==> config.mk <==
export PLATFORM = asap7
export DESIGN_NAME = nibble_serial_sub
export DESIGN_NICKNAME = d
export VERILOG_FILES = /design/src/rtl/sub_pkg.sv /design/src/rtl/borrow_la_gen.sv /design/src/rtl/nibble_serial_sub.sv
export SDC_FILE = /design/constraint.sdc
export NUM_CORES = 1
export LEC_CHECK = 0
export BUFFER_PORTS_ARGS = -buffer_cell BUFx2_ASAP7_75t_R
export CORE_ASPECT_RATIO = 1.1
export CORE_UTILIZATION = 28
export CORNER = BC
export CTS_CLUSTER_DIAMETER = 15
export CTS_CLUSTER_SIZE = 8
export DETAILED_ROUTE_END_ITERATION = 12
export HOLD_SLACK_MARGIN = 15.0
export PLACE_DENSITY_LB_ADDON = 0.05
export SKIP_LAST_GASP = 1
export SLEW_MARGIN = 20
export SYNTH_ARGS = -nofsm -noshare
export SYNTH_HDL_FRONTEND = slang
export SYNTH_SLANG_ARGS = --single-unit
==> constraint.sdc <==
# times in ps, capacitances in fF
create_clock -name clk -period 300 [get_ports clk]
set_input_delay 45 -clock clk [delete_from_list [all_inputs] [get_ports clk]]
set_output_delay 45 -clock clk [all_outputs]
set_load 1 [all_outputs]
==> src/rtl/sub_pkg.sv <==
// Shared types and constants for the nibble-serial subtractor.
// Latency: none. This file holds declarations only.
// Backpressure: not applicable.
package sub_pkg;

    localparam int SLICE_W = 4;

    typedef enum logic [1:0] {
        ST_IDLE = 2'd0,
        ST_RUN  = 2'd1,
        ST_DONE = 2'd2
    } state_e;

endpackage

==> src/rtl/borrow_la_gen.sv <==
// 4-bit borrow-lookahead slice that computes d = a - b - bin and the slice borrow-out.
// Latency: purely combinational, so the result is available in the same cycle.
// Backpressure: none. Timing is set by the caller.
// Ports: a, b (4-bit operands), bin (borrow-in) -> d (4-bit difference), bout (borrow-out)
module borrow_la_gen
    import sub_pkg::*;
(
    input  logic [SLICE_W-1:0] a,
    input  logic [SLICE_W-1:0] b,
    input  logic               bin,
    output logic [SLICE_W-1:0] d,
    output logic               bout
);

    logic [SLICE_W-1:0] g;   // this bit generates a borrow
    logic [SLICE_W-1:0] p;   // this bit propagates an incoming borrow
    logic [SLICE_W:0]   br;  // borrow into each bit; br[4] is the slice borrow-out

    assign g = ~a & b;
    assign p = ~(a ^ b);

    // Each borrow is written out as a sum of products, so no borrow waits on a lower one.
    assign br[0] = bin;
    assign br[1] = g[0] | (p[0] & bin);
    assign br[2] = g[1] | (p[1] & g[0]) | (p[1] & p[0] & bin);
    assign br[3] = g[2] | (p[2] & g[1]) | (p[2] & p[1] & g[0])
                 | (p[2] & p[1] & p[0] & bin);
    assign br[4] = g[3] | (p[3] & g[2]) | (p[3] & p[2] & g[1])
                 | (p[3] & p[2] & p[1] & g[0]) | (p[3] & p[2] & p[1] & p[0] & bin);

    assign d    = a ^ b ^ br[SLICE_W-1:0];
    assign bout = br[SLICE_W];

endmodule

==> src/rtl/nibble_serial_sub.sv <==
// Multi-cycle subtractor that computes diff = a - b - bin one 4-bit slice per clock, starting with the LSB slice.
// Latency: out_valid rises NIBBLES edges after the accept edge. Throughput is one result per NIBBLES+2 cycles.
// Backpressure: in_ready is high only in IDLE. The result is held in DONE until out_ready is seen.
// Ports: clk, rst (async, active-high), in_valid/in_ready, a, b, bin,
//        out_valid/out_ready, diff, bout (unsigned borrow-out), ovf (signed overflow)
module nibble_serial_sub
    import sub_pkg::*;
#(
    parameter int WIDTH = 16   // WIDTH must be a multiple of 4 and at least 8
) (
    input  logic             clk,
    input  logic             rst,
    input  logic             in_valid,
    output logic             in_ready,
    input  logic [WIDTH-1:0] a,
    input  logic [WIDTH-1:0] b,
    input  logic             bin,
    output logic             out_valid,
    input  logic             out_ready,
    output logic [WIDTH-1:0] diff,
    output logic             bout,
    output logic             ovf
);

    localparam int NIBBLES = WIDTH / SLICE_W;
    localparam int CNT_W   = (NIBBLES > 1) ? $clog2(NIBBLES) : 1;
    localparam logic [CNT_W-1:0] LAST = CNT_W'(NIBBLES - 1);

    state_e             state_q, state_d;
    logic [CNT_W-1:0]   cnt_q, cnt_d;
    logic [WIDTH-1:0]   a_q, a_d;
    logic [WIDTH-1:0]   b_q, b_d;
    logic               borrow_q, borrow_d;
    logic [WIDTH-1:0]   diff_q, diff_d;
    logic               bout_q, bout_d;
    logic               ovf_q, ovf_d;
    logic               in_ready_q, in_ready_d;
    logic               out_valid_q, out_valid_d;

    logic [SLICE_W-1:0] slice_a, slice_b, slice_d;
    logic               slice_bout;

    // A single slice generator is shared by every nibble. The counter picks the nibble used this cycle.
    assign slice_a = a_q[int'(cnt_q) * SLICE_W +: SLICE_W];
    assign slice_b = b_q[int'(cnt_q) * SLICE_W +: SLICE_W];

    borrow_la_gen u_slice (
        .a    (slice_a),
        .b    (slice_b),
        .bin  (borrow_q),
        .d    (slice_d),
        .bout (slice_bout)
    );

    always_comb begin
        state_d     = state_q;
        cnt_d       = cnt_q;
        a_d         = a_q;
        b_d         = b_q;
        borrow_d    = borrow_q;
        diff_d      = diff_q;
        bout_d      = bout_q;
        ovf_d       = ovf_q;
        in_ready_d  = in_ready_q;
        out_valid_d = out_valid_q;

        case (state_q)
            ST_IDLE: begin
                if (in_valid) begin
                    a_d        = a;
                    b_d        = b;
                    borrow_d   = bin;
                    cnt_d      = '0;
                    in_ready_d = 1'b0;
                    state_d    = ST_RUN;
                end
            end
            ST_RUN: begin
                diff_d[int'(cnt_q) * SLICE_W +: SLICE_W] = slice_d;
                borrow_d = slice_bout;
                cnt_d    = cnt_q + 1'b1;
                if (cnt_q == LAST) begin
                    // Signed overflow occurs when the operand signs differ and the result sign differs from a.
                    // slice_d[3] is the final MSB of the difference.
                    cnt_d       = '0;
                    bout_d      = slice_bout;
                    ovf_d       = (a_q[WIDTH-1] ^ b_q[WIDTH-1])
                                & (a_q[WIDTH-1] ^ slice_d[SLICE_W-1]);
                    out_valid_d = 1'b1;
                    state_d     = ST_DONE;
                end
            end
            ST_DONE: begin
                if (out_ready) begin
                    out_valid_d = 1'b0;
                    in_ready_d  = 1'b1;
                    state_d     = ST_IDLE;
                end
            end
            default: begin
                out_valid_d = 1'b0;
                in_ready_d  = 1'b1;
                state_d     = ST_IDLE;
            end
        endcase
    end

    always_ff @(posedge clk or posedge rst) begin
        if (rst) begin
            state_q     <= ST_IDLE;
            cnt_q       <= '0;
            a_q         <= '0;
            b_q         <= '0;
            borrow_q    <= 1'b0;
            diff_q      <= '0;
            bout_q      <= 1'b0;
            ovf_q       <= 1'b0;
            in_ready_q  <= 1'b1;
            out_valid_q <= 1'b0;
        end else begin
            state_q     <= state_d;
            cnt_q       <= cnt_d;
            a_q         <= a_d;
            b_q         <= b_d;
            borrow_q    <= borrow_d;
            diff_q      <= diff_d;
            bout_q      <= bout_d;
            ovf_q       <= ovf_d;
            in_ready_q  <= in_ready_d;
            out_valid_q <= out_valid_d;
        end
    end

    assign in_ready  = in_ready_q;
    assign out_valid = out_valid_q;
    assign diff      = diff_q;
    assign bout      = bout_q;
    assign ovf       = ovf_q;

endmodule

==> asap7_excerpts/config.mk <==
# From asap7/config.mk (excerpt)
# A value set with ?= is a default, which the design's own settings replace.
export DONT_USE_CELLS          = *x1p*_ASAP7* *xp*_ASAP7*
export DONT_USE_CELLS          += SDF* ICG*
export PLACE_DENSITY ?= 0.60
export MIN_ROUTING_LAYER       ?= M2
export MIN_CLK_ROUTING_LAYER   ?= M4
export MAX_ROUTING_LAYER       ?= M7
==> asap7_excerpts/tech.lef <==
# From asap7/lef/asap7_tech_1x_201209.lef (excerpt)
LAYER M1
  TYPE ROUTING ;
  DIRECTION VERTICAL ;
  PITCH 0.036 ;
  WIDTH 0.018 ;
END M1
LAYER M2
  TYPE ROUTING ;
  DIRECTION HORIZONTAL ;
  WIDTH 0.018 ;
  PITCH 0.045 0.036 ;
END M2
LAYER M3
  TYPE ROUTING ;
  DIRECTION VERTICAL ;
  PITCH 0.036 ;
  WIDTH 0.018 ;
END M3
LAYER M4
  TYPE ROUTING ;
  DIRECTION HORIZONTAL ;
  PITCH 0.048 ;
  WIDTH 0.024 ;
END M4
LAYER M5
  TYPE ROUTING ;
  DIRECTION VERTICAL ;
  PITCH 0.048 ;
  WIDTH 0.024 ;
END M5
LAYER M6
  TYPE ROUTING ;
  DIRECTION HORIZONTAL ;
  PITCH 0.064 ;
  WIDTH 0.032 ;
END M6
LAYER M7
  TYPE ROUTING ;
  DIRECTION VERTICAL ;
  PITCH 0.064 ;
  WIDTH 0.032 ;
  TYPE ROUTING ;
  DIRECTION VERTICAL ;
END M7
# From asap7/lef/asap7sc7p5t_28_R_1x_220121a.lef (excerpt)
SITE asap7sc7p5t
  CLASS CORE ;
  SIZE 0.054 BY 0.270 ;
END asap7sc7p5t
==> asap7_excerpts/setRC.tcl <==
# From asap7/setRC.tcl (excerpt)
# Resistance in kohm and capacitance in fF, per um of wire. Final timing uses extracted values instead.
set_layer_rc -layer M2 -resistance 4.62311E-02 -capacitance 1.84542E-01
set_layer_rc -layer M3 -resistance 3.63251E-02 -capacitance 1.53955E-01
set_layer_rc -layer M4 -resistance 2.03083E-02 -capacitance 1.89434E-01
set_layer_rc -layer M5 -resistance 1.93005E-02 -capacitance 1.71593E-01
set_layer_rc -layer M6 -resistance 1.18619E-02 -capacitance 1.76146E-01
set_layer_rc -layer M7 -resistance 1.25311E-02 -capacitance 1.47030E-01
set_wire_rc -signal -resistance 3.23151E-02 -capacitance 1.73323E-01
set_wire_rc -clock -resistance 5.13971E-02 -capacitance 1.44549E-01
==> asap7_excerpts/cells.lib <==
/* Parts of the Liberty data used for synthesis and timing (excerpt, values as in the source). It
   holds, for a selection of cell families, the type with the most instances after synthesis of the
   first run. Some cells of the worst setup path after layout of the first run are included. Some of
   that path's arcs have their delay table, in full. Where several tables fit an arc's edges, the
   slowest sets its delay; tables that set no delay on this path are left out. The other tables are
   samples, cut to their first index points. All files have the units and conditions of the first.
   Everything else is left out. */
/* asap7/lib/NLDM/asap7sc7p5t_AO_RVT_FF_nldm_211120.lib.gz */
library (asap7sc7p5t_AO_RVT_FF_nldm_211120) {
  delay_model : table_lookup;
  capacitive_load_unit (1,ff);
  leakage_power_unit : "1pW";
  time_unit : "1ps";
  voltage_unit : "1V";
  nom_temperature : 0;
  nom_voltage : 0.77;
  operating_conditions (PVT_0P77V_0C) {
    process : 1;
    temperature : 0;
    voltage : 0.77;
  }
  lu_table_template (delay_template_7x7_x1) {
    variable_1 : input_net_transition;
    variable_2 : total_output_net_capacitance;
  }
  cell (AO221x2_ASAP7_75t_R) {
    area : 0.16038;
    pin (Y) {
      direction : output;
      function : "(A1 * A2) + (B1 * B2) + (C)";
      timing () {
        related_pin : "C";
        timing_sense : positive_unate;
        timing_type : combinational;
        when : "(A1 * !A2 * !B1 * !B2)";
        cell_rise (delay_template_7x7_x1) {
          index_1 ("5, 10, 20, 40, 80, 160, 320");
          index_2 ("1.44, 2.88, 5.76, 11.52, 23.04, 46.08, 92.16");
          values ( \
            "15.7891, 18.2479, 22.4939, 30.3373, 45.6087, 75.9838, 136.641", \
            "17.3737, 19.8283, 24.1346, 31.9724, 47.2223, 77.6203, 138.269", \
            "20.392, 22.8311, 27.071, 34.926, 50.2042, 80.5945, 141.252", \
            "25.2008, 27.6933, 31.9992, 39.8887, 55.1805, 85.5577, 146.226", \
            "31.5062, 34.182, 38.5503, 46.4678, 61.8516, 92.1894, 152.877", \
            "39.5774, 42.5235, 47.1447, 55.1648, 70.4532, 100.846, 161.828", \
            "49.4332, 52.8151, 57.9137, 66.1946, 81.5256, 111.844, 172.431" \
          );
        }
      }
    }
    pin (A1) {
      direction : input;
      capacitance : 0.523944;
      rise_capacitance : 0.516695;
      fall_capacitance : 0.523944;
    }
    pin (A2) {
      direction : input;
      capacitance : 0.489429;
      rise_capacitance : 0.487333;
      fall_capacitance : 0.489429;
    }
    pin (B1) {
      direction : input;
      capacitance : 0.570629;
      rise_capacitance : 0.570541;
      fall_capacitance : 0.570629;
    }
    pin (B2) {
      direction : input;
      capacitance : 0.537131;
      rise_capacitance : 0.537131;
      fall_capacitance : 0.532441;
    }
    pin (C) {
      direction : input;
      capacitance : 0.533998;
      rise_capacitance : 0.526702;
      fall_capacitance : 0.533998;
    }
  }
}
/* asap7/lib/NLDM/asap7sc7p5t_INVBUF_RVT_FF_nldm_220122.lib.gz */
library (asap7sc7p5t_INVBUF_RVT_FF_nldm_211120) {
  cell (INVx1_ASAP7_75t_R) {
    area : 0.04374;
    leakage_power () {
      value : 32.6162;
    }
    pin (Y) {
      direction : output;
      function : "!A";
    }
    pin (A) {
      direction : input;
      capacitance : 0.683716;
      rise_capacitance : 0.683678;
      fall_capacitance : 0.683716;
    }
  }
}
/* asap7/lib/NLDM/asap7sc7p5t_OA_RVT_FF_nldm_211120.lib.gz */
library (asap7sc7p5t_OA_RVT_FF_nldm_211120) {
  lu_table_template (delay_template_7x7_x1) {
    variable_1 : input_net_transition;
    variable_2 : total_output_net_capacitance;
  }
  cell (OA21x2_ASAP7_75t_R) {
    area : 0.10206;
    leakage_power () {
      value : 118.393;
    }
    pin (Y) {
      direction : output;
      function : "(A1 * B) + (A2 * B)";
    }
    pin (A1) {
      direction : input;
      capacitance : 0.618357;
      rise_capacitance : 0.61012;
      fall_capacitance : 0.618357;
    }
    pin (A2) {
      direction : input;
      capacitance : 0.64849;
      rise_capacitance : 0.64849;
      fall_capacitance : 0.648421;
    }
    pin (B) {
      direction : input;
      capacitance : 0.636321;
      rise_capacitance : 0.636321;
      fall_capacitance : 0.629252;
    }
  }
  cell (OAI22x1_ASAP7_75t_R) {
    area : 0.1458;
    pin (Y) {
      direction : output;
      function : "(!A1 * !A2) + (!B1 * !B2)";
      timing () {
        related_pin : "A1";
        timing_sense : negative_unate;
        timing_type : combinational;
        when : "(!A2 * B1 * !B2)";
        cell_rise (delay_template_7x7_x1) {
          index_1 ("5, 10, 20, 40, 80, 160, 320");
          index_2 ("0.72, 1.44, 2.88, 5.76, 11.52, 23.04, 46.08");
          values ( \
            "7.41469, 9.39593, 13.2164, 20.7098, 35.4084, 64.5616, 122.795", \
            "8.50967, 10.4851, 14.3524, 21.9021, 36.5927, 65.7775, 124.011", \
            "10.1124, 12.4475, 16.6244, 24.218, 39.0164, 68.1507, 126.352", \
            "12.5621, 15.3655, 20.2324, 28.7471, 43.6214, 72.9697, 131.202", \
            "16.2439, 19.7248, 25.7067, 35.835, 52.674, 82.6625, 140.895", \
            "21.7849, 26.2751, 33.7537, 46.2743, 66.1639, 100.655, 160.249", \
            "30.0493, 35.7929, 45.3805, 61.2056, 86.6327, 128.024, 197" \
          );
        }
      }
    }
    pin (A1) {
      direction : input;
      capacitance : 1.19764;
      rise_capacitance : 1.18129;
      fall_capacitance : 1.19764;
    }
    pin (A2) {
      direction : input;
      capacitance : 1.33519;
      rise_capacitance : 1.33519;
      fall_capacitance : 1.33423;
    }
    pin (B1) {
      direction : input;
      capacitance : 1.10439;
      rise_capacitance : 1.10301;
      fall_capacitance : 1.10439;
    }
    pin (B2) {
      direction : input;
      capacitance : 1.24926;
      rise_capacitance : 1.24926;
      fall_capacitance : 1.23281;
    }
  }
}
/* asap7/lib/NLDM/asap7sc7p5t_SEQ_RVT_FF_nldm_220123.lib */
library (asap7sc7p5t_SEQ_RVT_FF_nldm_220123) {
  power_lut_template (passive_power_template_7x1) {
    variable_1 : input_transition_time;
  }
  cell (DFFASRHQNx1_ASAP7_75t_R) {
    area : 0.37908;
    leakage_power () {
      value : 190.671;
    }
    pin (QN) {
      direction : output;
      function : "IQN";
    }
    pin (CLK) {
      direction : input;
      capacitance : 0.503152;
      rise_capacitance : 0.503152;
      fall_capacitance : 0.502958;
      internal_power () {
        when : "(!D * !RESETN * !SETN * !QN)";
        rise_power (passive_power_template_7x1) {
          index_1 ("5, 10, 20");
          values ( \
            "0.3345, 0.32966, 0.324972" \
          );
        }
      }
    }
    pin (D) {
      direction : input;
      capacitance : 0.623429;
      rise_capacitance : 0.623429;
      fall_capacitance : 0.620511;
    }
    pin (RESETN) {
      direction : input;
      capacitance : 0.802909;
      rise_capacitance : 0.802909;
      fall_capacitance : 0.800303;
    }
    pin (SETN) {
      direction : input;
      capacitance : 1.16446;
      rise_capacitance : 1.16211;
      fall_capacitance : 1.16446;
    }
    ff (IQN,IQNN) {
      clear : "!SETN";
      clocked_on : "CLK";
      next_state : "!D";
      preset : "!RESETN";
    }
  }
}
-- Word level (Yosys, flattened, before mapping)
Index checks and enable logic that the tools add are counted.
W data, S select, Z words.
- bits in registers: 57
- latch bits: 0
- memory bits (writable): 0
- memory bits (read-only): 0
- input port bits: 37
- output and inout port bits: 20
- word-level logic and storage cells: 82
- memories kept: 0
- add/sub/neg operators: 2
- multiply operators: 0
- divide/modulo/power cells: 0
- magnitude comparators: 0
- eq/ne operators: 6
- shift operators: 4
- mux-type cells: 16
- bitwise gates (word level): 36
- reductions and logical operators: 8
- operators by type and width (cell ; count):
    $neg A4 Y33 ; 1
    $shift A4 B33 Y16 const A ; 1
    $shiftx A4 B33 Y16 ; 1
    $shiftx A16 B5 Y4 ; 2
    $and A1 B1 Y1 ; 17
    $bwmux W16 ; 1
    $mux W2 ; 5
    $or A1 B1 Y1 ; 10
    $reduce_and A3 Y1 ; 3
    $not A4 Y4 ; 2
    $xor A4 B4 Y4 ; 2
    $ne A2 B2 Y1 const B ; 3
    $pmux W1 S3 ; 2
    $pmux W2 S3 ; 1
    $reduce_and A2 Y1 ; 3
    $mux W1 ; 5
    $and A4 B4 Y4 ; 1
    $eq A2 B2 Y1 const B ; 2
    $pmux W2 S2 ; 1
    $add A2 B1 Y2 const B ; 1
    $eq A2 B1 Y1 const B ; 1
    $logic_not A2 Y1 ; 1
    $not A1 Y1 ; 2
    $pmux W1 S2 ; 1
    2 further kinds ; 3

-- Longest topological paths before layout
Gate-level depths: netlist of the first run.
- depth in word-level cells: 10
- depth in mapped cells: 10
- depth with buffers taken out: 8

-- Hierarchy
From an unflattened synthesis of the first run, not the netlist that was laid out.
- cell total of the unflattened synthesis: 301
- area total of the unflattened synthesis: 43.769 um2
- modules (own cells, without submodules) (module ; times used ; cells an instance ; area each (um2) ; seq. area each (um2)):
    nibble_serial_sub ; 1 ; 281 ; 41.363 ; 21.608
    borrow_la_gen ; 1 ; 20 ; 2.406 ; 0.000

-- Worst setup path after synthesis of the first run
Ideal clock, no wire load.
- path type: reg2reg
- from: register cnt_q[1]
- to: register ovf_q, in the netlist ovf
- setup time: 14.8 ps
- data arrival time: 242.4 ps
- required time: 285.2 ps
- setup slack: 42.8 ps
- stages on the path, launching flop included: 10
- buffers on the path: 1
- clock period less this slack: 257.2 ps
- cell sequence: DFFASRHQNx1 INVx1 BUFx2 OA211x2 NOR2x1 FAx1 OA211x2 OAI22x1 AND4x1 AO221x2
- cells in the longest elaborated chain, start to end: 10
- elaborated cells between the ends (all ways): 19
- those cells by class: 1 x eq/ne; 2 x shift; 15 x bitwise; 1 x reduce/logical
- RTL lines (item ; RTL line ; RTL):
    start: declaration ; nibble_serial_sub.sv:30 ; logic [CNT_W-1:0] cnt_q, cnt_d;
    start signal: assignment ; nibble_serial_sub.sv:122 ; cnt_q <= cnt_d;
    $shiftx A16 B5 Y4 (on tied branches) ; nibble_serial_sub.sv:44, nibble_serial_sub.sv:45 ;
    $xor A4 B4 Y4 / $not A4 Y4 (equally long branches) ; borrow_la_gen.sv:20, borrow_la_gen.sv:31, borrow_la_gen.sv:19 ;
    $not A4 Y4 / $and A4 B4 Y4 (equally long branches) ; borrow_la_gen.sv:20, borrow_la_gen.sv:19 ;
    $and A1 B1 Y1 (on tied branches) ; borrow_la_gen.sv:26, borrow_la_gen.sv:27 ;
    $or A1 B1 Y1 (tied with other cells) ; borrow_la_gen.sv:26 ; assign br[3] = g[2] | (p[2] & g[1]) | (p[2] & p[1] & g[0])
    $or A1 B1 Y1 / $and A1 B1 Y1 (equally long branches) ; borrow_la_gen.sv:26, borrow_la_gen.sv:27 ;
    $or A1 B1 Y1 ; borrow_la_gen.sv:27 ; | (p[2] & p[1] & p[0] & bin);
    $xor A4 B4 Y4 ; borrow_la_gen.sv:31 ; assign d = a ^ b ^ br[SLICE_W-1:0];
    $xor A1 B1 Y1 ; nibble_serial_sub.sv:88 ; & (a_q[WIDTH-1] ^ slice_d[SLICE_W-1]);
    $and A1 B1 Y1 ; nibble_serial_sub.sv:88 ;
    end signal: assignment ; nibble_serial_sub.sv:128 ; ovf_q <= ovf_d;
    end: declaration ; nibble_serial_sub.sv:36 ; logic ovf_q, ovf_d;
Several ways; a longest one is shown, not always the timed one.
A chain may end at the register's enable or synchronous reset.

-- Final worst setup path of the first run
- from: register cnt_q[0]
- to: register ovf_q, in the netlist ovf
The elaborated chain is that of the path after synthesis.

-- Cells and area after synthesis of the first run, for the excerpt's cell types
- cells by type (cell type ; count ; total area (um2)):
    DFFASRHQNx1 ; 57 ; 21.608
    INVx1 ; 43 ; 1.881
    OA21x2 ; 42 ; 4.287
    AO221x2 ; 1 ; 0.160
    OAI22x1 ; 1 ; 0.146
    other types (28) ; 158 ; 16.373
    all cells ; 302 ; 44.454

-- Slew, load and delay along the final worst setup path of the first run
With extracted wires. A load is pins plus wire; the timer also models wire resistance, so a delay can differ from the table's value at that load.
- path type: reg2reg
- launch clock arrival: 45.1 ps
- arc by arc (cell type ; arc ; transitions ; wire delay to the input (ps) ; input transition (ps) ; fanout ; load capacitance (fF) ; cell delay (ps) ; output arrival (ps)):
    DFFASRHQNx1 ; CLK -> QN ; rise -> fall ; 0.0 ; 13.7 ; 4 ; 4.10 ; 53.3 ; 98.4
    BUFx6f ; A -> Y ; fall -> fall ; 0.3 ; 34.2 ; 30 ; 26.25 ; 26.1 ; 124.9
    NAND2x1 ; A -> Y ; fall -> rise ; 8.4 ; 38.7 ; 1 ; 0.55 ; 15.5 ; 148.8
    OA211x2 ; B -> Y ; rise -> rise ; 0.0 ; 15.6 ; 1 ; 1.13 ; 21.6 ; 170.3
    NOR2x1 ; A -> Y ; rise -> fall ; 0.1 ; 9.7 ; 2 ; 3.46 ; 14.9 ; 185.4
    FAx1 ; B -> CON ; fall -> rise ; 0.2 ; 22.0 ; 4 ; 3.54 ; 34.7 ; 220.3
    AOI211x1 ; A1 -> Y ; rise -> fall ; 0.3 ; 55.5 ; 1 ; 1.25 ; 21.3 ; 241.9
    OAI22x1 ; A1 -> Y ; fall -> rise ; 0.1 ; 26.7 ; 6 ; 4.57 ; 22.3 ; 264.3
    AND4x1 ; C -> Y ; rise -> rise ; 0.6 ; 35.7 ; 1 ; 0.64 ; 24.8 ; 289.6
    AO221x2 ; C -> Y ; rise -> rise ; 0.0 ; 10.4 ; 1 ; 0.72 ; 16.3 ; 305.9
- data arrival time: 306.0 ps
- required time: 332.4 ps
- setup slack: 26.4 ps

==> results of run 1 <==
metrics by stage:
step	hold slack (ps)	util (%)	setup slack (ps)	std cells	instance area (um^2)
6_report	22.0	36.7	26.4	538	56.8
3_5_place_dp	38.8	34.3	30.7	500	53.0
3_3_place_gp	39.2	34.3	36.9	500	53.0
4_1_cts	19.4	36.7	28.2	538	56.8
5_1_grt	20.1	36.7	17.7	538	56.8
2_1_floorplan	37.3	-	42.8	358	46.9
state kept, by name, indices dropped and copies added, names as in the netlist:
| name | cells |
|---|---|
| a_q | 16 |
| in_ready | 1 |
| bout | 1 |
| cnt_q | 2 |
| b_q | 16 |
| diff | 16 |
| ovf | 1 |
| state_q | 2 |
| out_valid | 1 |
| borrow_q | 1 |
placed cells by master, fill, tap and decap left out, types with 2 or more instances in the layout:
cell type    netlist  final
OAI21x1            2      2
BUFx12             0      4
BUFx4              0      9
XNOR2x2            2      2
TIEHIx1            1     57
BUFx2             14     80
INVx1             43     43
AO21x1            13     13
AND3x1             6      6
AND2x2             9      9
OR2x2             12     12
OA211x2           14     14
BUFx6f             1      2
NAND2x1           40     40
AO211x2            8      8
AOI211x1           4      4
DFFASRHQNx1       57     57
BUFx3              1      5
OA21x2            42     42
NOR2x1            13     13
OR3x1              6      6
timing repair:
action                     CTS  global route
hold buffers                23             0
setup endpoints to repair    0             0
hold endpoints to repair    30             0
cell type report:
| cell class | count | area (um^2) |
|---|---|---|
| timing repair buffer | 86 | 6.49 |
| clock buffer | 15 | 2.10 |
| tap | 96 | 2.80 |
| fill | 784 | 97.9 |
| multi-input combinational | 183 | 19.3 |
| sequential | 57 | 21.6 |
| tie | 57 | 2.49 |
| inverter | 44 | 1.94 |
report_power, final:
part	internal, W	switching (W)	leakage, nW
combinational	0.000570	0.000562	18.3
sequential	0.000507	0.0000954	6.86
clock	0.000179	0.000103	1.79
total	0.00126	0.000760	27.0
worst reg2reg max path, stage delays in order, from the launching register on:
cell         delay (ps)
DFFASRHQNx1          53
BUFx6f               26
NAND2x1              24
OA211x2              22
NOR2x1               15
FAx1                 35
AOI211x1             22
OAI22x1              22
AND4x1               25
AO221x2              16
synthesized netlist by cell type (2+ instances only):
master and instances:
OA211x2 14, OR2x2 12, BUFx2 14, AND2x2 9, NOR2x1 13, XNOR2x2 2
OA21x2 42, OR3x1 6, AOI211x1 4, NAND2x1 40, AO21x1 13, DFFASRHQNx1 57
OAI21x1 2, INVx1 43, AO211x2 8, AND3x1 6
layer usage:
| layer | vias to the layer above | GRT usage [%] | share of wire (%) |
|---|---|---|---|
| M1 | 1200 | - | - |
| M2 | 1696 | 12.6 | 42 |
| M3 | 110 | 11.8 | 49 |
| M4 | 39 | 2.11 | 5.3 |
| M5 | 0 | 2.85 | 4.3 |
| M6 | 0 | 0 | 0 |
| M7 | - | 0 | 0 |
worst max-delay path by stage:
stage | startpoint | to | slack, ps | depth (start not counted)
finish | cnt_q[0] | ovf | 26 | 9
global route | cnt_q[0] | ovf | 18 | 9
CTS | cnt_q[0] | ovf | 28 | 9
detailed placement | cnt_q[0] | ovf | 31 | 9
global placement | cnt_q[0] | ovf | 37 | 9
floorplan | cnt_q[1] | ovf | 43 | 9
logic make-up (layout without fill, tap and decap cells):
family,Yosys count,count (layout)
compound gates,91,91
buf+inv,61,145
fa+ha+maj,2,2
other cells,1,57
xor+xnor,2,2
flops,57,57
simple gates,88,88
==> metrics.md, run 1 <==
| Metric | Value |
|---|---|
| Status | `finished clean` |
| Adder-cell share of the synthesized area | `0.754%` |
| WL M4 | `slightly above 50 um` |
| Largest family of logic cells by synthesized area | `compound AO/OA/AOI/OAI gates` |
| Critical Path End Type | `flip-flop` |
| Critical R2R Capture | `ovf` |
| Setup Fix Bufs, Post-CTS | `0` |
| Crit-path max FO | `30` |
| Compound-Gate Fraction of Synth Area | `24.6%` |
| CTS tree | `built` |
| Die Wd | `14.0 um` |
| GRT overflow | `0` |
| Main synth FF type | `DFFASRHQNx1` |
| FF-to-FF setup slack | `approximately 26 ps` |
| Number of synthesized register bits | `57` |
| Setup CP Type | `reg2reg` |
| Vias in the first global route | `between 3000 and 4000` |
| Final Max Tran Viols | `0` |
| Largest net degree at the start of global routing | `54` |
| Critical path cell sequence | `BUFx6f -> NAND2x1 -> OA211x2 -> NOR2x1 -> FAx1 -> AOI211x1 -> OAI22x1 -> AND4x1 -> AO221x2` |
| Total vias in the final route | `a little over 3000` |
| Crit path launch type | `flip-flop` |
| Buf/Inv on CP | `1` |
| Drt via density | `5.66` |
| Crit path max-delay family | `compound AO/OA/AOI/OAI gates` |
| Top-area cell type share of the netlist area | `48.6%` |
| Die Ht | `15.2 um` |
| Tcrit/Tclk final | `91.2%` |
| Min Clock Period, post-route | `274 ps` |
| Maximum VDD drop | `6.13 mV` |
| Worst r2r src | `cnt_q[0]` |
| Clock buffer count from CTS | `9` |
| Yosys warns | `1` |
| Mapped cell area | `44.5 um^2` |
| CTS H-tree depth | `3` |
| CP Data Arrival Time | `306 ps` |
| Min-delay src | `out_ready` |
| TNS Setup | `0 ps` |
| # setup viols final | `0` |
| Mapped Cells | `302` |
| Antenna Violating Nets Remaining | `0` |
| Ys async rst share | `100%` |
| Req. time, crit path | `~330 ps` |
| Synth area leader | `DFFASRHQNx1` |
| Hold path endpoint | `state_q[1]` |
| Die area | `213 um^2` |
| Hold Path Class | `in2reg` |
| Total power | `0.00202 W` |
| Simple logic cell fraction of the synthesized area | `roughly 17%` |
| Effective utilization at floorplan | `28.7%` |
| Drt wl/cell | `roughly 1.8 um` |
| Clock Tree Root | `BUFx4` |
| Layout cell share with drive strength beyond 1 | `43.7%` |
| R2R cell count | `9` |
| Max_cap viols | `0` |
| All-Layer GR Usage | `5.98%` |
| GP Congestion | `0.539` |
| Ports | `57` |
| IO buf count | `56` |
| Clk buf depth | `2` |
| Standard-cell rows | `48` |
| Nets | `roughly 480` |
| Worst-path clk slew | `14 ps` |
| Power density over cell area | `35500 mW/mm^2` |
| Pre-antenna DRT Iters | `2` |
| XOR/XNOR share of the synthesized area | `less than 1%` |
| DRT Wirelength | `~960 um` |
| Worst-margin pin slew | `120 ps` |
| Global-route wire length before repair | `~1.5 mm` |
| Sequential fraction of the synthesis area | `48.6%` |
| CP max-delay cell | `DFFASRHQNx1` |
| M2 Wirelength | `397 um` |
| Largest cells by area after synthesis | `DFFASRHQNx1, OA21x2, NAND2x1` |
| DR WL M3 | `465 um` |
| CP peak stage delay | `53 ps` |
| # clock sinks | `57` |
| Final Hold Vio Count | `0` |
| Antenna cells | `0` |
| DRC | `0` |
| Max Fclk | `3.65 GHz` |
| P&R area growth vs syn | `27.7%` |
| Worst skew pair latency | `around 46 ps` |
| Pleak | `around 27 nW` |
| Cts repair resizes | `0` |
| Hpwl dp | `737 um` |
| Hold Crit Depth | `4` |
| Core footprint | `155 um^2` |
| Post-Route Skew | `between 2 and 3 ps` |
| Initial DRC count | `100` |
| Unrepaired setup endpoints after global routing | `false` |
| Avg Cell Area, Syn | `approximately 0.15 um^2` |
| Worst slew margin | `62.6%` |
| Synth unique cells | `33` |
Power figures use the tool's default switching activity.
==> run 2, diff against run 1 <==
- MAX_ROUTING_LAYER: unset -> M5
==> metrics.md, run 2 (synthesis gave the netlist of run 1 again) <==
| Metric | Value |
|---|---|
| Critical R2R Capture | `ovf (unchanged)` |
| Commonest non-fill, non-tap cell in the layout | `BUFx2 (unchanged)` |
| WL M4 | `53 um (was 51 um)` |
| Clock Tree Root | `BUFx4 (unchanged)` |
| Setup Fix Bufs, Post-CTS | `0 (unchanged)` |
| # setup viols final | `0 (unchanged)` |
| CTS H-tree depth | `3 (unchanged)` |
| Crit-path max FO | `30 (unchanged)` |
| Core footprint | `155 um^2 (unchanged)` |
| Clk buf depth | `2 (unchanged)` |
| Worst setup startpoint | `cnt_q[0] (unchanged)` |
| # fillers | `804 (was 784)` |
| Pre-antenna DRT Iters | `2 (unchanged)` |
| Post-Route Skew | `3.16 ps (was 2.61 ps)` |
| # clock sinks | `57 (unchanged)` |
| Final Hold Vio Count | `0 (unchanged)` |
| Power density over cell area | `35500 mW/mm^2 (about the same)` |
| Tcrit/Tclk final | `90.2% (was 91.2%)` |
| Worst skew pair latency | `47 ps (was 46 ps)` |
| DRC | `0 (unchanged)` |
| Critical Path End Type | `flip-flop (unchanged)` |
| Ports | `57 (unchanged)` |
| M2 Wirelength | `401 um (was 397 um)` |
| Hold path endpoint | `b_q[0] (was state_q[1])` |
| Die Wd | `14.0 um (unchanged)` |
| Crit path launch type | `flip-flop (unchanged)` |
| Initial DRC count | `92 (was 100)` |
| CTS tree | `built (unchanged)` |
| All-Layer GR Usage | `7.62% (was 5.98%)` |
| Die Ht | `15.2 um (unchanged)` |
| GRT overflow | `0 (unchanged)` |
| Hold Crit Depth | `3 (was 4)` |
| Sequential Area | `21.6 um^2 (unchanged)` |
| Hpwl dp | `725 um (was 737 um)` |
| Layout cell share with drive strength beyond 1 | `43.7% (unchanged)` |
| CP peak stage delay | `53 ps (about the same)` |
| Final Max Tran Viols | `0 (unchanged)` |
| Standard-cell rows | `48 (unchanged)` |
| Min-delay src | `b[0] (was out_ready)` |
| CP Data Arrival Time | `302 ps (was 306 ps)` |
| Nets | `476 (unchanged)` |
| Placed Cells incl. Taps | `500 (unchanged)` |
| IO buf count | `56 (unchanged)` |
| R2R cell count | `8 (was 9)` |
| Max Fclk | `3.70 GHz (was 3.65 GHz)` |
| Status | `finished clean (unchanged)` |
| Total vias in the final route | `3056 (was 3045)` |
| Hold Path Class | `in2reg (unchanged)` |
| Drt wl/cell | `1.77 um (was 1.78 um)` |
| Clock buffer count from CTS | `9 (unchanged)` |
| TNS Setup | `0 ps (unchanged)` |
| CP max-delay cell | `DFFASRHQNx1 (unchanged)` |
| Antenna Violating Nets Remaining | `0 (unchanged)` |
| P&R area growth vs syn | `27.7% (unchanged)` |
| Area of the multi-input gates | `19.3 um^2 (unchanged)` |
| Commonest cells after routing, fill and taps aside | `BUFx2, DFFASRHQNx1, TIEHIx1, INVx1, OA21x2 (unchanged)` |
| Non-filler instance count after layout | `538 (unchanged)` |
| Final Instance Area | `56.8 um^2 (unchanged)` |
| Global-route wire length before repair | `1.52 mm (was 1.54 mm)` |
| Req. time, crit path | `332 ps (about the same)` |
| Vias in the first global route | `2958 (was 3022)` |
| Worst slew margin | `57.8% (was 62.6%)` |
| Min Clock Period, post-route | `270 ps (was 274 ps)` |
| Worst-margin pin slew | `135 ps (was 120 ps)` |
| DR WL M3 | `462 um (was 465 um)` |
| Unrepaired setup endpoints after global routing | `false (unchanged)` |
| Worst-path clk slew | `15 ps (was 14 ps)` |
| Area after DPL | `53.0 um^2 (unchanged)` |
| Effective utilization at floorplan | `28.7% (unchanged)` |
| DRT Wirelength | `953 um (was 955 um)` |
| Total power | `0.00202 W (about the same)` |
| Drt via density | `5.68 (was 5.66)` |
| Critical path cell sequence | `BUFx6f -> INVx2 -> AO211x2 -> AOI211x1 -> OR3x1 -> OAI22x1 -> AND4x1 -> AO221x2 (was BUFx6f -> NAND2x1 -> OA211x2 -> NOR2x1 -> FAx1 -> AOI211x1 -> OAI22x1 -> AND4x1 -> AO221x2)` |
| GP Congestion | `0.551 (was 0.539)` |
| Largest net degree at the start of global routing | `54 (unchanged)` |
| Maximum VDD drop | `6.34 mV (was 6.13 mV)` |
| Pleak | `27.0 nW (unchanged)` |
| Die area | `213 um^2 (unchanged)` |
| Worst r2r src | `cnt_q[0] (unchanged)` |
| Max_cap viols | `0 (unchanged)` |
| Setup CP Type | `reg2reg (unchanged)` |
| Util after Layout | `36.7% (unchanged)` |
| FF-to-FF setup slack | `30 ps (was 26 ps)` |
| Antenna cells | `0 (unchanged)` |
[run 2: final cells by class]
class                   instances  area share, %
repair buffers                 86           11.4
inverters                      44           3.42
multi-input cells             183           34.1
tie cells                      57           4.39
clock buffers                  15           3.70
flip-flops and latches         57           38.1
well taps                      96           4.93
[run 2: how the worst max path moves through the flow]
stage | slack, ps | end
6_report | 30 | ovf
5_1_grt | 16 | ovf
3_5_place_dp | 35 | ovf
4_1_cts | 31 | ovf
2_1_floorplan | 43 | ovf
3_3_place_gp | 37 | ovf
[run 2: where the power goes]
| group | switching, W | leakage [nW] | internal (W) |
|---|---|---|---|
| sequential | 0.0000958 | 6.86 | 0.000507 |
| clock | 0.000104 | 1.79 | 0.000179 |
| combinational | 0.000561 | 18.3 | 0.000571 |
| total | 0.000760 | 27.0 | 0.00126 |
[run 2: stage by stage]
stage	hold WS [ps]	setup WS (ps)
5_1_grt	17.9	16.2
2_1_floorplan	37.3	42.8
6_report	22.0	29.5
3_3_place_gp	39.2	37.1
4_1_cts	20.4	31.5
3_5_place_dp	39.0	34.6
[run 2: timing repair]
item	in CTS	in global routing
hold buffers	23	0
endpoints found under the hold margin	27	0
gates resized for setup	0	0
setup endpoints to repair	0	0
[run 2: layer usage]
| layer | vias up | share of wire [%] | global-route usage [%] |
|---|---|---|---|
| M1 | 1201 | - | - |
| M2 | 1720 | 42 | 12.6 |
| M3 | 99 | 48 | 11.3 |
| M4 | 36 | 5.6 | 2.56 |
| M5 | 0 | 3.7 | 2.23 |
| M6 | 0 | 0 | - |
| M7 | - | 0 | - |
[run 2: critical path: cells and delay by family (launching register included)]
kind / cells / cell delay, ps
compound gates: 4 / 93
flops: 1 / 53
simple gates: 2 / 52
buf+inv: 2 / 51
==> run 3, diff against run 2 <==
- BUFFER_PORTS_ARGS: -buffer_cell BUFx2_ASAP7_75t_R -> -buffer_cell BUFx4_ASAP7_75t_R
- clock period: 300 -> 310 ps (I/O delays scaled with it)
==> metrics.md, run 3 (synthesis gave the netlist of run 1 again) <==
| Metric | Value |
|---|---|
| Hpwl dp | `710 um (was 725 um)` |
| Non-filler instance count after layout | `537 (was 538)` |
| DR WL M3 | `442 um (was 462 um)` |
| GP Congestion | `0.550 (was 0.551)` |
| WL M4 | `50 um (was 53 um)` |
| Sequential Area | `21.6 um^2 (unchanged)` |
| P&R area growth vs syn | `31.0% (was 27.7%)` |
| Setup CP Type | `reg2reg (unchanged)` |
| Setup ws final | `36.7 ps (was 29.5 ps)` |
| Worst-path clk slew | `15 ps (about the same)` |
| Cts repair resizes | `0 (unchanged)` |
| Power density over cell area | `34000 mW/mm^2 (was 35500 mW/mm^2)` |
| Ports | `57 (unchanged)` |
| Worst-margin pin slew | `132 ps (was 135 ps)` |
| # clock sinks | `57 (unchanged)` |
| Hold Path Class | `in2reg (unchanged)` |
| Pre-antenna DRT Iters | `4 (was 2)` |
| Layout cell share with drive strength beyond 1 | `43.5% (was 43.7%)` |
| Req. time, crit path | `342 ps (was 332 ps)` |
| Crit-path max FO | `30 (unchanged)` |
| Antenna cells | `0 (unchanged)` |
| Worst skew pair latency | `47 ps (about the same)` |
| Largest net degree at the start of global routing | `55 (was 54)` |
| Die Ht | `15.2 um (unchanged)` |
| Drt via density | `5.59 (was 5.68)` |
| Status | `finished clean (unchanged)` |
| DRC | `0 (unchanged)` |
| Final Max Tran Viols | `0 (unchanged)` |
| Clock buffer count from CTS | `9 (unchanged)` |
| Post-Route Skew | `3.17 ps (was 3.16 ps)` |
| All-Layer GR Usage | `7.46% (was 7.62%)` |
| Clock Tree Root | `BUFx4 (unchanged)` |
| Min Clock Period, post-route | `273 ps (was 270 ps)` |
| GRT overflow | `0 (unchanged)` |
| Die area | `213 um^2 (unchanged)` |
| Final Hold Vio Count | `0 (unchanged)` |
| Global-route wire length before repair | `1.46 mm (was 1.52 mm)` |
| # setup viols final | `0 (unchanged)` |
| Total vias in the final route | `3003 (was 3056)` |
| Effective utilization at floorplan | `28.7% (unchanged)` |
| CP Data Arrival Time | `305 ps (was 302 ps)` |
| Nets | `474 (was 476)` |
| Maximum VDD drop | `4.59 mV (was 6.34 mV)` |
| Core footprint | `155 um^2 (unchanged)` |
| Place WS | `46.0 ps (was 34.6 ps)` |
| Drt wl/cell | `1.72 um (was 1.77 um)` |
| Pleak | `28.7 nW (was 27.0 nW)` |
| CTS H-tree depth | `3 (unchanged)` |
| Total power | `0.00198 W (was 0.00202 W)` |
| Crit path launch type | `flip-flop (unchanged)` |
| Area of the multi-input gates | `19.3 um^2 (unchanged)` |
| # fillers | `825 (was 804)` |
| Unrepaired setup endpoints after global routing | `false (unchanged)` |
| Clk buf depth | `2 (unchanged)` |
| Vias in the first global route | `2830 (was 2958)` |
| Die Wd | `14.0 um (unchanged)` |
| FF-to-FF setup slack | `37 ps (was 30 ps)` |
| Tcrit/Tclk final | `88.2% (was 90.2%)` |
| Initial DRC count | `80 (was 92)` |
| M2 Wirelength | `397 um (was 401 um)` |
| Critical Path End Type | `flip-flop (unchanged)` |
| Commonest cells after routing, fill and taps aside | `BUFx4, DFFASRHQNx1, TIEHIx1, INVx1, OA21x2 (was BUFx2, DFFASRHQNx1, TIEHIx1, INVx1, OA21x2)` |
| Max_cap viols | `0 (unchanged)` |
| Max Fclk | `3.66 GHz (was 3.70 GHz)` |
| TNS Setup | `0 ps (unchanged)` |
| CTS tree | `built (unchanged)` |
| Standard-cell rows | `48 (unchanged)` |
| DRT Wirelength | `925 um (was 953 um)` |
| IO buf count | `56 (unchanged)` |
| Worst slew margin | `58.6% (was 57.8%)` |
| Placed Cells incl. Taps | `500 (unchanged)` |
| Commonest non-fill, non-tap cell in the layout | `BUFx4 (was BUFx2)` |
| Antenna Violating Nets Remaining | `0 (unchanged)` |
run 3: cell types whose count changed in the layout (fill, tap and decap cells not counted):
cell,before,now
BUFx2,80,24
BUFx4,9,65
BUFx8,1,0
run 3: where the power goes:
part / switching [W] / internal (W) / total (W)
Sequential: 0.0000916 / 0.000491 / 0.000582
Combinational: 0.000543 / 0.000589 / 0.00113
Clock: 0.000101 / 0.000167 / 0.000269
run 3: layout make-up:
class                   count  area share, %
well taps                  96           4.81
inverters                  44           3.33
flip-flops and latches     57           37.1
repair buffers             84           13.7
multi-input cells         183           33.2
clock buffers              16           3.56
tie cells                  57           4.28
run 3: per-layer routing:
metal | track usage [%] | vias up | share of wire, %
M1 | - | 1197 | -
M2 | 12.3 | 1671 | 43
M3 | 11.0 | 98 | 48
M4 | 2.47 | 37 | 5.4
M5 | 2.34 | 0 | 3.8
M6 | - | 0 | 0
M7 | - | - | 0
run 3: path summary, 6_finish.rpt:
check                           cells past startpoint  startpoint         to
min in group asynchronous                           2         rst    diff[1]
worst max register to register                      9    cnt_q[0]        ovf
max in group asynchronous                           3         rst     b_q[1]
worst max-delay path                                9    cnt_q[0]        ovf
worst min-delay path                                2         bin   borrow_q
worst min register to register                      1   out_valid  out_valid
run 3: repair_timing:
| item | in CTS | in global routing |
|---|---|---|
| setup buffers | 0 | 0 |
| hold endpoints to repair | 0 | 21 |
| hold buffers | 0 | 21 |
run 3: worst max-delay path: stages, from the launching register on:
cell and delay [ps]:
DFFASRHQNx1 51, BUFx6f 25, NAND2x1 16, OA211x2 22
NOR2x1 15, FAx1 35, AOI211x1 21, OAI22x1 22
AND4x1 24, AO221x2 16
run 3: per-stage QoR:
stage | util (%) | hold slack [ps] | instance area [um^2]
3_3_place_gp | 35.3 | 39.3 | 54.6
6_report | 37.7 | 20.8 | 58.2
3_5_place_dp | 35.3 | 39.2 | 54.6
5_1_grt | 37.7 | 17.9 | 58.2
2_1_floorplan | - | 37.3 | 46.9
4_1_cts | 36.7 | 16.2 | 56.7
